<file path="src/rtl/spi_controller_if.sv">
// Request-side bundle for spi_controller: valid/ready write request plus status.
interface spi_controller_if;
  logic       req_valid;
  logic       req_ready;
  logic [6:0] req_addr;
  logic [7:0] req_data;
  logic       busy;
  logic       done;

  modport master (output req_valid, req_addr, req_data, input req_ready, busy, done);
  modport slave  (input req_valid, req_addr, req_data, output req_ready, busy, done);
endinterface

</file>
<file path="src/rtl/spi_controller.sv">
// SPI mode-0 write-frame initiator: serialises {1, addr[6:0], data[7:0]} MSB first
// with registered SCLK/COPI/nCS derived from the system clock.
module spi_controller #(
  parameter int CLK_DIV = 4
) (
  input  logic             clk,
  input  logic             rst_n,
  spi_controller_if.slave  bus,
  output logic             SCLK,
  output logic             COPI,
  output logic             nCS
);

  localparam int CW = $clog2(CLK_DIV) + 1;
  localparam logic [CW-1:0] CNT_MAX = CW'(CLK_DIV - 1);

  typedef enum logic [2:0] {IDLE, SETUP, SHIFT_HI, SHIFT_LO, HOLD, GAP} state_t;

  state_t        state, state_nxt;
  logic [CW-1:0] cnt, cnt_nxt;
  logic [3:0]    bit_cnt, bit_nxt;
  logic [15:0]   shreg, shreg_nxt;
  logic          sclk_q, sclk_nxt;
  logic          copi_q, copi_nxt;
  logic          ncs_q, ncs_nxt;
  logic          done_q, done_nxt;
  logic          half_done;
  logic [15:0]   frame;

  always_ff @(posedge clk) begin
    if (!rst_n) begin
      state   <= IDLE;
      cnt     <= '0;
      bit_cnt <= '0;
      shreg   <= '0;
      sclk_q  <= 1'b0;
      copi_q  <= 1'b0;
      ncs_q   <= 1'b1;
      done_q  <= 1'b0;
    end else begin
      state   <= state_nxt;
      cnt     <= cnt_nxt;
      bit_cnt <= bit_nxt;
      shreg   <= shreg_nxt;
      sclk_q  <= sclk_nxt;
      copi_q  <= copi_nxt;
      ncs_q   <= ncs_nxt;
      done_q  <= done_nxt;
    end
  end

  // Every non-idle state lasts exactly one half-period; cnt restarts on each transition.
  always_comb begin
    state_nxt = state;
    cnt_nxt   = cnt;
    bit_nxt   = bit_cnt;
    shreg_nxt = shreg;
    sclk_nxt  = sclk_q;
    copi_nxt  = copi_q;
    ncs_nxt   = ncs_q;
    done_nxt  = 1'b0;
    frame     = {1'b1, bus.req_addr, bus.req_data};
    half_done = (cnt == CNT_MAX);

    if (state != IDLE) begin
      cnt_nxt = half_done ? '0 : cnt + 1'b1;
    end

    case (state)
      IDLE: begin
        if (bus.req_valid) begin
          shreg_nxt = frame;
          copi_nxt  = frame[15];
          ncs_nxt   = 1'b0;
          bit_nxt   = 4'd15;
          cnt_nxt   = '0;
          state_nxt = SETUP;
        end
      end
      SETUP: begin
        if (half_done) begin
          sclk_nxt  = 1'b1;
          state_nxt = SHIFT_HI;
        end
      end
      SHIFT_HI: begin
        if (half_done) begin
          sclk_nxt = 1'b0;
          // Next bit goes out on the falling edge so it is stable a full half-period before the rise.
          if (bit_cnt != 4'd0) begin
            bit_nxt   = bit_cnt - 1'b1;
            copi_nxt  = shreg[14];
            shreg_nxt = {shreg[14:0], 1'b0};
            state_nxt = SHIFT_LO;
          end else begin
            state_nxt = HOLD;
          end
        end
      end
      SHIFT_LO: begin
        if (half_done) begin
          sclk_nxt  = 1'b1;
          state_nxt = SHIFT_HI;
        end
      end
      HOLD: begin
        if (half_done) begin
          ncs_nxt   = 1'b1;
          copi_nxt  = 1'b0;
          state_nxt = GAP;
        end
      end
      GAP: begin
        if (half_done) begin
          done_nxt  = 1'b1;
          state_nxt = IDLE;
        end
      end
      default: state_nxt = IDLE;
    endcase
  end

  assign bus.req_ready = (state == IDLE);
  assign bus.busy      = (state != IDLE);
  assign bus.done      = done_q;
  assign SCLK          = sclk_q;
  assign COPI          = copi_q;
  assign nCS           = ncs_q;

endmodule

</file>
<file path="src/flat_wrapper.sv">
// flat-port wrapper written by rule: the top's interface ports become plain ports
module spi_controller_flat 
#(
  parameter int CLK_DIV = 4
)
  (clk, rst_n, SCLK, COPI, nCS, bus_req_valid, bus_req_addr, bus_req_data, bus_req_ready, bus_busy, bus_done);
  spi_controller_if bus_i ();
  input  logic clk;
  input  logic rst_n;
  output logic SCLK;
  output logic COPI;
  output logic nCS;
  input wire logic [$bits(bus_i.req_valid)-1:0] bus_req_valid;
  input wire logic [$bits(bus_i.req_addr)-1:0] bus_req_addr;
  input wire logic [$bits(bus_i.req_data)-1:0] bus_req_data;
  output wire logic [$bits(bus_i.req_ready)-1:0] bus_req_ready;
  output wire logic [$bits(bus_i.busy)-1:0] bus_busy;
  output wire logic [$bits(bus_i.done)-1:0] bus_done;
  assign bus_i.req_valid = bus_req_valid;
  assign bus_i.req_addr = bus_req_addr;
  assign bus_i.req_data = bus_req_data;
  assign bus_req_ready = bus_i.req_ready;
  assign bus_busy = bus_i.busy;
  assign bus_done = bus_i.done;
  spi_controller #(.CLK_DIV(CLK_DIV)) u_core (.clk(clk), .rst_n(rst_n), .bus(bus_i), .SCLK(SCLK), .COPI(COPI), .nCS(nCS));
endmodule
</file>
<file path="config.mk">
export PLATFORM = ihp-sg13g2
export DESIGN_NAME = spi_controller_flat
export DESIGN_NICKNAME = d
export VERILOG_FILES = /design/src/rtl/spi_controller_if.sv /design/src/rtl/spi_controller.sv /design/src/flat_wrapper.sv
export SDC_FILE = /design/constraint.sdc
export NUM_CORES = 1
export LEC_CHECK = 0
export ABC_AREA = 1
export BUFFER_PORTS_ARGS = -buffer_cell sg13g2_buf_2
export CORE_MARGIN = 24
export CORE_UTILIZATION = 62
export DETAILED_ROUTE_END_ITERATION = 10
export PLACE_DENSITY = 0.86
export SYNTH_ARGS = -nofsm -noshare
export SYNTH_HDL_FRONTEND = slang
export SYNTH_SLANG_ARGS = --single-unit
export TNS_END_PERCENT = 5
</file>
<file path="constraint.sdc">
create_clock -name clk -period 3.2 [get_ports clk]
set_clock_uncertainty 0.2 [all_clocks]
set_input_delay 0 -clock clk [delete_from_list [all_inputs] [get_ports clk]]
set_output_delay 0 -clock clk [all_outputs]
set_load 0.02 [all_outputs]
</file>
==> run_results.csv, run 1 <==
group,metric,value,unit
outcome,status,"completed",
grt,grt_usage,0.0550,
clocking,clk_pin_slew,0.04,ns
cells_and_area,synthToLayoutAreaGrowth,24.7,%
clocking,clkLatencyLatePin,0.22,ns
floorplan,pin_count,24,
pwr,ir_drop,3.02,mV
cells_and_area,nets,319,
critical_path,critPathKind,"reg -> reg",
floorplan,core,4830,sq um
flow_run,drv_cap,0,
pwr,power_density,385,nW/um^2
placement,dp_hpwl,3780,um
cells_and_area,drive_gt1_frac,0.252,
pwr,combPwrFrac,0.372,
floorplan,nWellTaps,0,
floorplan,fp.dieW,119,um
grt,grt_max_degree,9,
synth,yosys_warnings,1,
timing,setup_violations,0,
timing,slew_headroom,0.904,
drt,final_antenna_net_count,0,
timing,drv_fanout,0,
critical_path,cp_data_required_time,3.10,ns
floorplan,fp.dieH,119,um
timing,drv_slew,0,
synth,ys.flop_type,"dfrbpq_1",
pwr,p_leak,0.0815,uW
clocking,clock_path_buffers,2,
drt,viasPerCell,5.06,
clocking,clock_sinks,29,
synth,synth_top_area_share,0.451,
timing,worst_pin_slew,0.240,ns
pwr,power_switching_share,0.316,
timing,min_period,1.66,ns
hold_path,hp-class,"reg -> reg",
synth,synthDistinctLibCells,22,
clocking,cts_resized,0,
clocking,numCtsBuffers,9,
pwr,p_total,1510,uW
critical_path,crit_fanout,8,
critical_path,worstSetupStartpointType,"register",
pwr,intPower,1030,uW
timing,finalHoldViolCount,0,
drt,firstDrtPassIters,4,
floorplan,start_util,0.651,
grt,antenna_found_initial,0,
pwr,switchingPower,478,uW
synth,ys_ff_latch,29,
pwr,pwr-share-seq,0.501,
critical_path,cpPeakStageDelay,0.22,ns
synth,synthTopCellsByCount,"34 x nand2_1, 29 x dfrbpq_1, 28 x nor2_1",
synth,synth_cells,219,
grt,grt_pass1_wl,8630,um
critical_path,cp.arrival,1.56,ns
critical_path,path_buf_inv,3,
drt,routedWlPerCell,17.5,um
critical_path,end_kind,"register",
floorplan,fp.dieArea,14200,sq um
grt,grt_pass1_vias,1480,
synth,synth_area_leaders,"dfrbpq_1 45%, nand2_2 8.0%, nand2_1 7.8%",
floorplan,rows,18,
placement,port_buffers,23,
drt,drt_iter0_drc,80,
synth,ys_seq_area_frac,0.451,
critical_path,path_delay_family,"buffers and inverters",
timing,min_period_over_period,0.519,
critical_path,crit_top_cell,"buf_1",
clocking,tritoncts,"done",
cells_and_area,fin_util,0.812,
timing,finalSetupTns,0,ns
synth,syn_area_per_cell,14.4,sq um
clocking,cts.htree.levels,3,
placement,gp_congestion,0.477,
drt,vias,1527,
pwr,p_clk_frac,0.127,
synth,post-synth-top-count-cell,"nand2_1",
clocking,cts_setup_buffers,0,
timing,rsz0062_at_grt,"false",
drt,wl,5300,um
drt,route.detailed.drc,0,
timing,max_freq,0.602,GHz
clocking,clockRootBuffer,"buf_4",
cells_and_area,antenna_cells,0,
clocking,cts_hold_buf,18,
critical_path,cp_slowest_cell,"dfrbpq_1",
grt,grt_remaining_overflow,0,
critical_path,crit_chain,"nand3_1 -> inv_2 -> nand2_2 -> a21oi_2 -> buf_1 -> buf_1 -> nor2_1 -> nor2_2",
synth,synth_top_area_cell,"dfrbpq_1",
synth,synthesis.area,3150,sq um
cells in the final DEF, fill, tap and decap left out:
master and n:
nand3_1 8, buf_4 9, inv_2 2, inv_4 1, buf_2 23, nor2b_1 17, dfrbpq_1 29, nor3_1 3
and2_1 1, buf_1 11, nor2_2 17, a21oi_2 1, dlygate4sd3_1 18, o21ai_1 7, a21oi_1 24, a21o_1 1
tiehi 29, nand2_2 23, nand2b_1 3, nand2_1 34, inv_1 13, nor2_1 28
metal layers:
metal | up-vias | wire length [um] | share of wire | GRT usage
Metal5 | - | 0 | 0 | 0
Metal4 | 0 | 147 | 0.028 | 0.00100
Metal3 | 28 | 1970 | 0.37 | 0.0745
Metal2 | 647 | 3180 | 0.60 | 0.154
Metal1 | 852 | - | - | -
metrics by stage:
| step | hold WS, ns | worst slack [ns] | cell area, sq um | instances |
|---|---|---|---|---|
| 2_1_floorplan | -0.0331 | 1.96 | 3350 | 247 |
| 3_3_place_gp | 0.00405 | 1.59 | 3480 | 272 |
| 3_5_place_dp | 0.00180 | 1.57 | 3480 | 272 |
| 4_1_cts | 0.0720 | 1.55 | 3920 | 302 |
| 5_1_grt | 0.0873 | 1.40 | 3920 | 302 |
| 6_report | 0.0671 | 1.54 | 3920 | 302 |
cells by family after synthesis:
group | Yosys count | share of synthesized area
compound gates | 33 | 0.0980
buf+inv | 22 | 0.0749
flops | 29 | 0.451
other cells | 1 | 0.00231
simple gates | 134 | 0.373
worst reg2reg max path: cells and delay by family, from the launching register on:
| family | cells | stage delay (ns) |
|---|---|---|
| AND/OR/NAND/NOR | 4 | 0.43 |
| AO/OA/AOI/OAI | 1 | 0.16 |
| buffers and inverters | 3 | 0.53 |
| flip-flops | 1 | 0.22 |
path summary, 6_finish.rpt:
check / from / endpoint / slack, ns / cells past startpoint
worst max-delay path: u_core.cnt[0]$_SDFF_PN0_ / u_core.shreg[3]$_SDFFE_PN0P_ / 1.54 / 8
worst min register to register: u_core.cnt[2]$_SDFF_PN0_ / u_core.cnt[2]$_SDFF_PN0_ / 0.07 / 2
worst max register to register: u_core.cnt[0]$_SDFF_PN0_ / u_core.shreg[3]$_SDFFE_PN0P_ / 1.54 / 8
worst min-delay path: u_core.cnt[2]$_SDFF_PN0_ / u_core.cnt[2]$_SDFF_PN0_ / 0.07 / 2
power groups by stage:
stage	Clock [uW]	Sequential [uW]	Combinational, uW
6_report	192	758	563
5_1_grt	213	771	628
4_1_cts	197	758	556
3_5_place_dp	0	763	534
3_3_place_gp	0	761	523
2_1_floorplan	0	751	478
registers in the layout, indices dropped and copies added (netlist names):
signal           cells
u_core.bus.done      1
u_core.cnt           3
u_core.COPI          1
u_core.nCS           1
u_core.bit_cnt       4
u_core.shreg        15
u_core.SCLK          1
u_core.state         3
cell type report:
cell class / count / area [sq um]
inverters: 13 / 79.8
repair buffers: 52 / 582
clock buffers: 9 / 131
flip-flops and latches: 29 / 1420
fillers: 204 / 909
tie cells: 29 / 210
multi-input cells: 167 / 1480
clock inverters: 3 / 16.3
Power figures use the tool's default switching activity.
==> inputs of run 2 (changes only) <==
--- a/config.mk
+++ b/config.mk
@@ -8,9 +8,9 @@
 export ABC_AREA = 1
 export BUFFER_PORTS_ARGS = -buffer_cell sg13g2_buf_2
 export CORE_MARGIN = 24
-export CORE_UTILIZATION = 62
+export CORE_UTILIZATION = 58
 export DETAILED_ROUTE_END_ITERATION = 10
-export PLACE_DENSITY = 0.86
+export PLACE_DENSITY = 0.81
 export SYNTH_ARGS = -nofsm -noshare
 export SYNTH_HDL_FRONTEND = slang
 export SYNTH_SLANG_ARGS = --single-unit
==> constraint.sdc (replaced) <==
create_clock -name clk -period 1.7 [get_ports clk]
set_clock_uncertainty 0.2 [all_clocks]
set_input_delay 0 -clock clk [delete_from_list [all_inputs] [get_ports clk]]
set_output_delay 0 -clock clk [all_outputs]
set_load 0.02 [all_outputs]
==> run 2 against run 1 <==
Critical path depth rose by 1. Wire length decreased by 1.3%. Critical endpoint is now u_core.shreg[2]$_SDFFE_PN0P_. Critical path type unchanged. Sequential share of layout area fell by 0.20 points. Register-to-register slack worse by 1.3 ns. Count of clock-buffer cells in the layout did not move. Largest power group unchanged.
==> run_results.csv, run 2 (synthesized netlist as in run 1, its figures left out) <==
group,metric,value,unit
hold_path,whs_path_depth,2,
critical_path,path_delay_family,"simple AND/OR/NAND/NOR gates",
placement,gp_congestion,0.464,
floorplan,nWellTaps,0,
grt,grt_remaining_overflow,0,
cells_and_area,largest_reg_flops,15,
drt,drt_iter0_drc,75,
clocking,cts_resized,0,
critical_path,cp_data_required_time,1.60,ns
cells_and_area,layout.cells.non_filler,305,
critical_path,crit_top_cell,"nand2_2",
cells_and_area,reg_top3,"u_core.shreg (15), u_core.bit_cnt (4)",
clocking,cts.htree.levels,3,
drt,viasPerCell,5.00,
critical_path,critPathLaunch,"u_core.state[0]$_SDFFE_PN0P_",
floorplan,rows,18,
critical_path,rr_startpoint,"u_core.state[0]$_SDFFE_PN0P_",
clocking,numCtsBuffers,9,
timing,setup_slack,0.253,ns
clocking,clk_pin_slew,0.04,ns
placement,dpl.cell_count,275,
critical_path,worstSetupStartpointType,"register",
pwr,ir_drop,6.61,mV
clocking,clock_sinks,29,
timing,max_freq,0.691,GHz
timing,drv_slew,0,
drt,firstDrtPassIters,4,
clocking,cts_setup_buffers,0,
critical_path,critPathKind,"reg -> reg",
timing,finalSetupTns,0,ns
cells_and_area,final_cell_mix,"34 x nand2_1, 29 x dfrbpq_1, 29 x tiehi",
clocking,clockRootBuffer,"buf_4",
cells_and_area,drive_gt1_frac,0.249,
drt,routedWlPerCell,17.1,um
timing,setup_violations,0,
clocking,clock_path_buffers,2,
critical_path,path_buf_inv,2,
timing,min_period,1.45,ns
timing,drv_fanout,0,
hold_path,hp-class,"reg -> reg",
grt,grt_usage,0.0554,
critical_path,end_kind,"register",
critical_path,crit_fanout,8,
cells_and_area,nets,322,
cells_and_area,mostFrequentLayoutCell,"nand2_1",
grt,grt_pass1_wl,8950,um
pwr,power_density,726,nW/um^2
cells_and_area,ff_latch_area,1420,sq um
critical_path,crit_chain,"nor2_2 -> nand2_2 -> buf_1 -> buf_1 -> nor2b_1 -> a21oi_1 -> nand2_2 -> nand2_2 -> nor2_2",
drt,route.detailed.drc,0,
critical_path,cpPeakStageDelay,0.24,ns
timing,slew_headroom,0.905,
pwr,p_total,2870,uW
critical_path,r2r_slack,0.25,ns
placement,dp_hpwl,3880,um
cells_and_area,regMostFlops,"u_core.shreg",
floorplan,fp.dieW,122,um
grt,grt_pass1_vias,1574,
critical_path,reg2regPathDepth,9,
floorplan,fp.dieArea,14800,sq um
drt,final_antenna_net_count,0,
drt,vias,1525,
clocking,clkLatencyLatePin,0.22,ns
timing,finalHoldViolCount,0,
timing,min_period_over_period,0.851,
clocking,tritoncts,"done",
timing,worst_pin_slew,0.238,ns
critical_path,setup.worst_path.end,"u_core.shreg[2]$_SDFFE_PN0P_",
critical_path,worst-path-stages,9,
cells_and_area,synthToLayoutAreaGrowth,25.4,%
cells_and_area,multi_input_area,1480,sq um
grt,grt_max_degree,9,
floorplan,start_util,0.630,
timing,rsz0062_at_grt,"false",
outcome,status,"completed",
critical_path,r2r-end,"u_core.shreg[2]$_SDFFE_PN0P_",
critical_path,cp.arrival,1.35,ns
placement,port_buffers,23,
floorplan,core,5000,sq um
floorplan,pin_count,24,
pwr,p_leak,0.0854,uW
cells_and_area,antenna_cells,0,
cells_and_area,fillers,243,
critical_path,cp_slowest_cell,"dfrbpq_1",
timing,holdWs,0.0724,ns
flow_run,drv_cap,0,
placement,pre_cts_ws,0.261,ns
drt,wl,5230,um
floorplan,fp.dieH,122,um
grt,antenna_found_initial,0,
run 2: cell types whose count changed in the layout (fill, tap and decap cells not counted):
cell / previous run / this run
buf_1: 11 / 14
run 2: cell type report:
type                            count  area share
Clock inverter                      3     0.00414
Timing Repair Buffer               55       0.153
Inverter                           13      0.0202
Tie cell                           29      0.0533
Clock buffer                        9      0.0331
Sequential cell                    29       0.360
Multi-Input combinational cell    167       0.376
run 2: metrics by stage:
stage	utilization	instance area, sq um
2_1_floorplan	-	3350
3_3_place_gp	0.702	3510
3_5_place_dp	0.702	3510
4_1_cts	0.790	3950
5_1_grt	0.790	3950
6_report	0.790	3950
run 2: per-layer routing:
metal	global-route usage	wire length [um]
Metal5	0	7
Metal4	0	96
Metal3	0.0831	2100
Metal2	0.146	3020
run 2: tightest hold or removal path, stage by stage, from the launching register on:
cell      delay [ns]
dfrbpq_1        0.18
inv_2           0.03
nor2_1          0.03
run 2: how the worst min path moves through the flow:
stage | start | endpoint | slack, ns
floorplan | bus_req_valid | u_core.cnt[0]$_SDFF_PN0_ | -0.03
global placement | rst_n | u_core.bit_cnt[0]$_SDFFE_PN0P_ | 0.03
detailed placement | rst_n | u_core.bit_cnt[0]$_SDFFE_PN0P_ | 0.03
CTS | u_core.cnt[2]$_SDFF_PN0_ | u_core.cnt[2]$_SDFF_PN0_ | 0.08
global route | u_core.cnt[2]$_SDFF_PN0_ | u_core.cnt[2]$_SDFF_PN0_ | 0.09
finish | u_core.cnt[2]$_SDFF_PN0_ | u_core.cnt[2]$_SDFF_PN0_ | 0.07
run 2: repair_timing:
item	4_1_cts	5_1_grt
endpoints found under the hold margin	25	0
setup endpoints to repair	0	0
hold buffers	18	0
run 2: report_power, final:
| part | internal (uW) | switching, uW |
|---|---|---|
| logic | 456 | 620 |
| registers | 1310 | 120 |
| clock network | 198 | 166 |
| total | 1960 | 906 |
==> inputs of run 3 (changes only) <==
--- a/config.mk
+++ b/config.mk
@@ -10,7 +10,7 @@
 export CORE_MARGIN = 24
 export CORE_UTILIZATION = 58
 export DETAILED_ROUTE_END_ITERATION = 10
-export PLACE_DENSITY = 0.81
+export PLACE_DENSITY = 0.9
 export SYNTH_ARGS = -nofsm -noshare
 export SYNTH_HDL_FRONTEND = slang
 export SYNTH_SLANG_ARGS = --single-unit
==> run 3 against run 2 <==
Largest power group unchanged. Sequential share of layout area unchanged. Worst hold slack got worse by 0.0039 ns. Combinational power about the same. Sequential power about the same. Cell count unchanged. First-iteration DRC count increased by 44%. Count of clock-buffer cells in the layout unchanged. Critical path depth unchanged. Wire length increased by 2.6%. Die area unchanged. Via count decreased by 1.5%. Power decreased by 0.37%.
==> run_results.csv, run 3 (synthesized netlist as in run 1, its figures left out) <==
group,metric,value,unit
clocking,tritoncts,"done",
cells_and_area,synthToLayoutAreaGrowth,25.4,%
cells_and_area,regMostFlops,"u_core.shreg",
flow_run,drv_cap,0,
timing,min_period,1.42,ns
critical_path,cp_data_required_time,1.58,ns
drt,firstDrtPassIters,4,
placement,gp_congestion,0.459,
cells_and_area,drive_gt1_frac,0.249,
cells_and_area,mostFrequentLayoutCell,"nand2_1",
cells_and_area,largest_reg_flops,15,
critical_path,reg2regPathDepth,9,
hold_path,whs_path_depth,2,
timing,slew_headroom,0.918,
hold_path,min_to,"u_core.cnt[2]$_SDFF_PN0_",
floorplan,core,5000,sq um
critical_path,critPathKind,"reg -> reg",
clocking,clock_sinks,29,
drt,route.detailed.drc,0,
grt,grt_pass1_vias,1533,
timing,drv_fanout,0,
drt,drt_iter0_drc,108,
drt,routedWlPerCell,17.6,um
timing,drv_slew,0,
pwr,ir_drop,13.0,mV
critical_path,end_kind,"register",
clocking,numCtsBuffers,9,
grt,grt_usage,0.0543,
hold_path,hp-class,"reg -> reg",
cells_and_area,nets,322,
critical_path,rr_startpoint,"u_core.state[0]$_SDFFE_PN0P_",
pwr,p_leak,0.0898,uW
floorplan,rows,18,
clocking,clockRootBuffer,"buf_4",
cells_and_area,reg_top3,"u_core.shreg (15), u_core.bit_cnt (4)",
critical_path,cp.arrival,1.30,ns
drt,final_antenna_net_count,0,
hold_path,holdCritStartpoint,"u_core.cnt[2]$_SDFF_PN0_",
grt,antenna_found_initial,0,
floorplan,start_util,0.630,
floorplan,pin_count,24,
floorplan,nWellTaps,0,
clocking,clock_path_buffers,2,
floorplan,fp.dieArea,14800,sq um
timing,worst_pin_slew,0.206,ns
critical_path,r2r_slack,0.28,ns
critical_path,crit_fanout,8,
timing,setup_violations,0,
grt,grt_pass1_wl,8830,um
cells_and_area,multi_input_area,1480,sq um
timing,max_freq,0.705,GHz
pwr,power_density,724,nW/um^2
cells_and_area,ff_latch_area,1420,sq um
timing,rsz0062_at_grt,"false",
timing,finalSetupTns,0,ns
cells_and_area,antenna_cells,0,
placement,dp_hpwl,3920,um
cells_and_area,fillers,229,
outcome,status,"completed",
critical_path,worstSetupStartpointType,"register",
clocking,clk_pin_slew,0.04,ns
critical_path,r2r-end,"u_core.shreg[7]$_SDFFE_PN0P_",
timing,min_period_over_period,0.834,
clocking,clkLatencyLatePin,0.21,ns
placement,port_buffers,23,
grt,grt_remaining_overflow,0,
grt,grt_max_degree,9,
drt,wl,5370,um
floorplan,fp.dieW,122,um
cells_and_area,final_cell_mix,"34 x nand2_1, 29 x dfrbpq_1, 29 x tiehi",
floorplan,fp.dieH,122,um
pwr,p_total,2860,uW
drt,vias,1502,
drt,viasPerCell,4.92,
clocking,cts.htree.levels,3,
timing,finalHoldViolCount,0,
run 3: cell counts in the layout (fill, tap and decap cells not counted):
No cell type changed its count.
run 3: how the worst max path moves through the flow:
stage,startpoint,end,slack [ns],cells past startpoint
floorplan,u_core.cnt[0]$_SDFF_PN0_,u_core.bit_cnt[2]$_SDFFE_PN0P_,0.46,8
global placement,u_core.state[0]$_SDFFE_PN0P_,u_core.shreg[9]$_SDFFE_PN0P_,0.32,9
detailed placement,u_core.state[0]$_SDFFE_PN0P_,u_core.shreg[10]$_SDFFE_PN0P_,0.30,9
CTS,u_core.state[0]$_SDFFE_PN0P_,u_core.shreg[11]$_SDFFE_PN0P_,0.29,9
global route,u_core.state[0]$_SDFFE_PN0P_,u_core.shreg[10]$_SDFFE_PN0P_,0.17,9
finish,u_core.state[0]$_SDFFE_PN0P_,u_core.shreg[7]$_SDFFE_PN0P_,0.28,9
run 3: final cells by class:
type                            count  share of cell area
Sequential cell                    29               0.360
Clock inverter                      3             0.00414
Inverter                           13              0.0202
Tie cell                           29              0.0533
Timing Repair Buffer               55               0.153
Clock buffer                        9              0.0331
Multi-Input combinational cell    167               0.376
run 3: where the power goes:
group,internal [uW],switching (uW),total (uW)
logic,449,614,1060
registers,1310,126,1430
clock network,198,162,361
total,1950,902,2860
run 3: layer usage:
metal / GRT usage / up-vias / wire length, um / share of wire
Metal2: 0.154 / 626 / 3200 / 0.60
Metal5: 0 / - / 0 / 0
Metal1: - / 852 / - / -
Metal4: 0.00129 / 0 / 127 / 0.024
Metal3: 0.0724 / 24 / 2040 / 0.38
run 3: metrics by stage:
step	hold slack, ns	util	setup slack (ns)	cells	area (sq um)
detailed placement	0.0455	0.702	0.304	275	3510
global placement	0.0372	0.702	0.323	275	3510
finish	0.0685	0.790	0.282	305	3950
CTS	0.0723	0.790	0.287	305	3950
global route	0.0764	0.790	0.171	305	3950
floorplan	-0.0331	-	0.459	247	3350
run 3: repair_timing:
action / 4_1_cts / 5_1_grt
setup buffers: 0 / 0
gates resized for setup: 0 / 0
hold buffers: 18 / 0
hold endpoints to repair: 26 / 0
run 3: worst max-delay path, stage by stage, from the launching register on:
cell	delay (ns)
dfrbpq_1	0.24
nor2_2	0.12
nand2_2	0.11
buf_1	0.16
buf_1	0.16
nor2b_1	0.08
a21oi_1	0.04
nand2_1	0.05
nand2_1	0.06
nor2_1	0.07
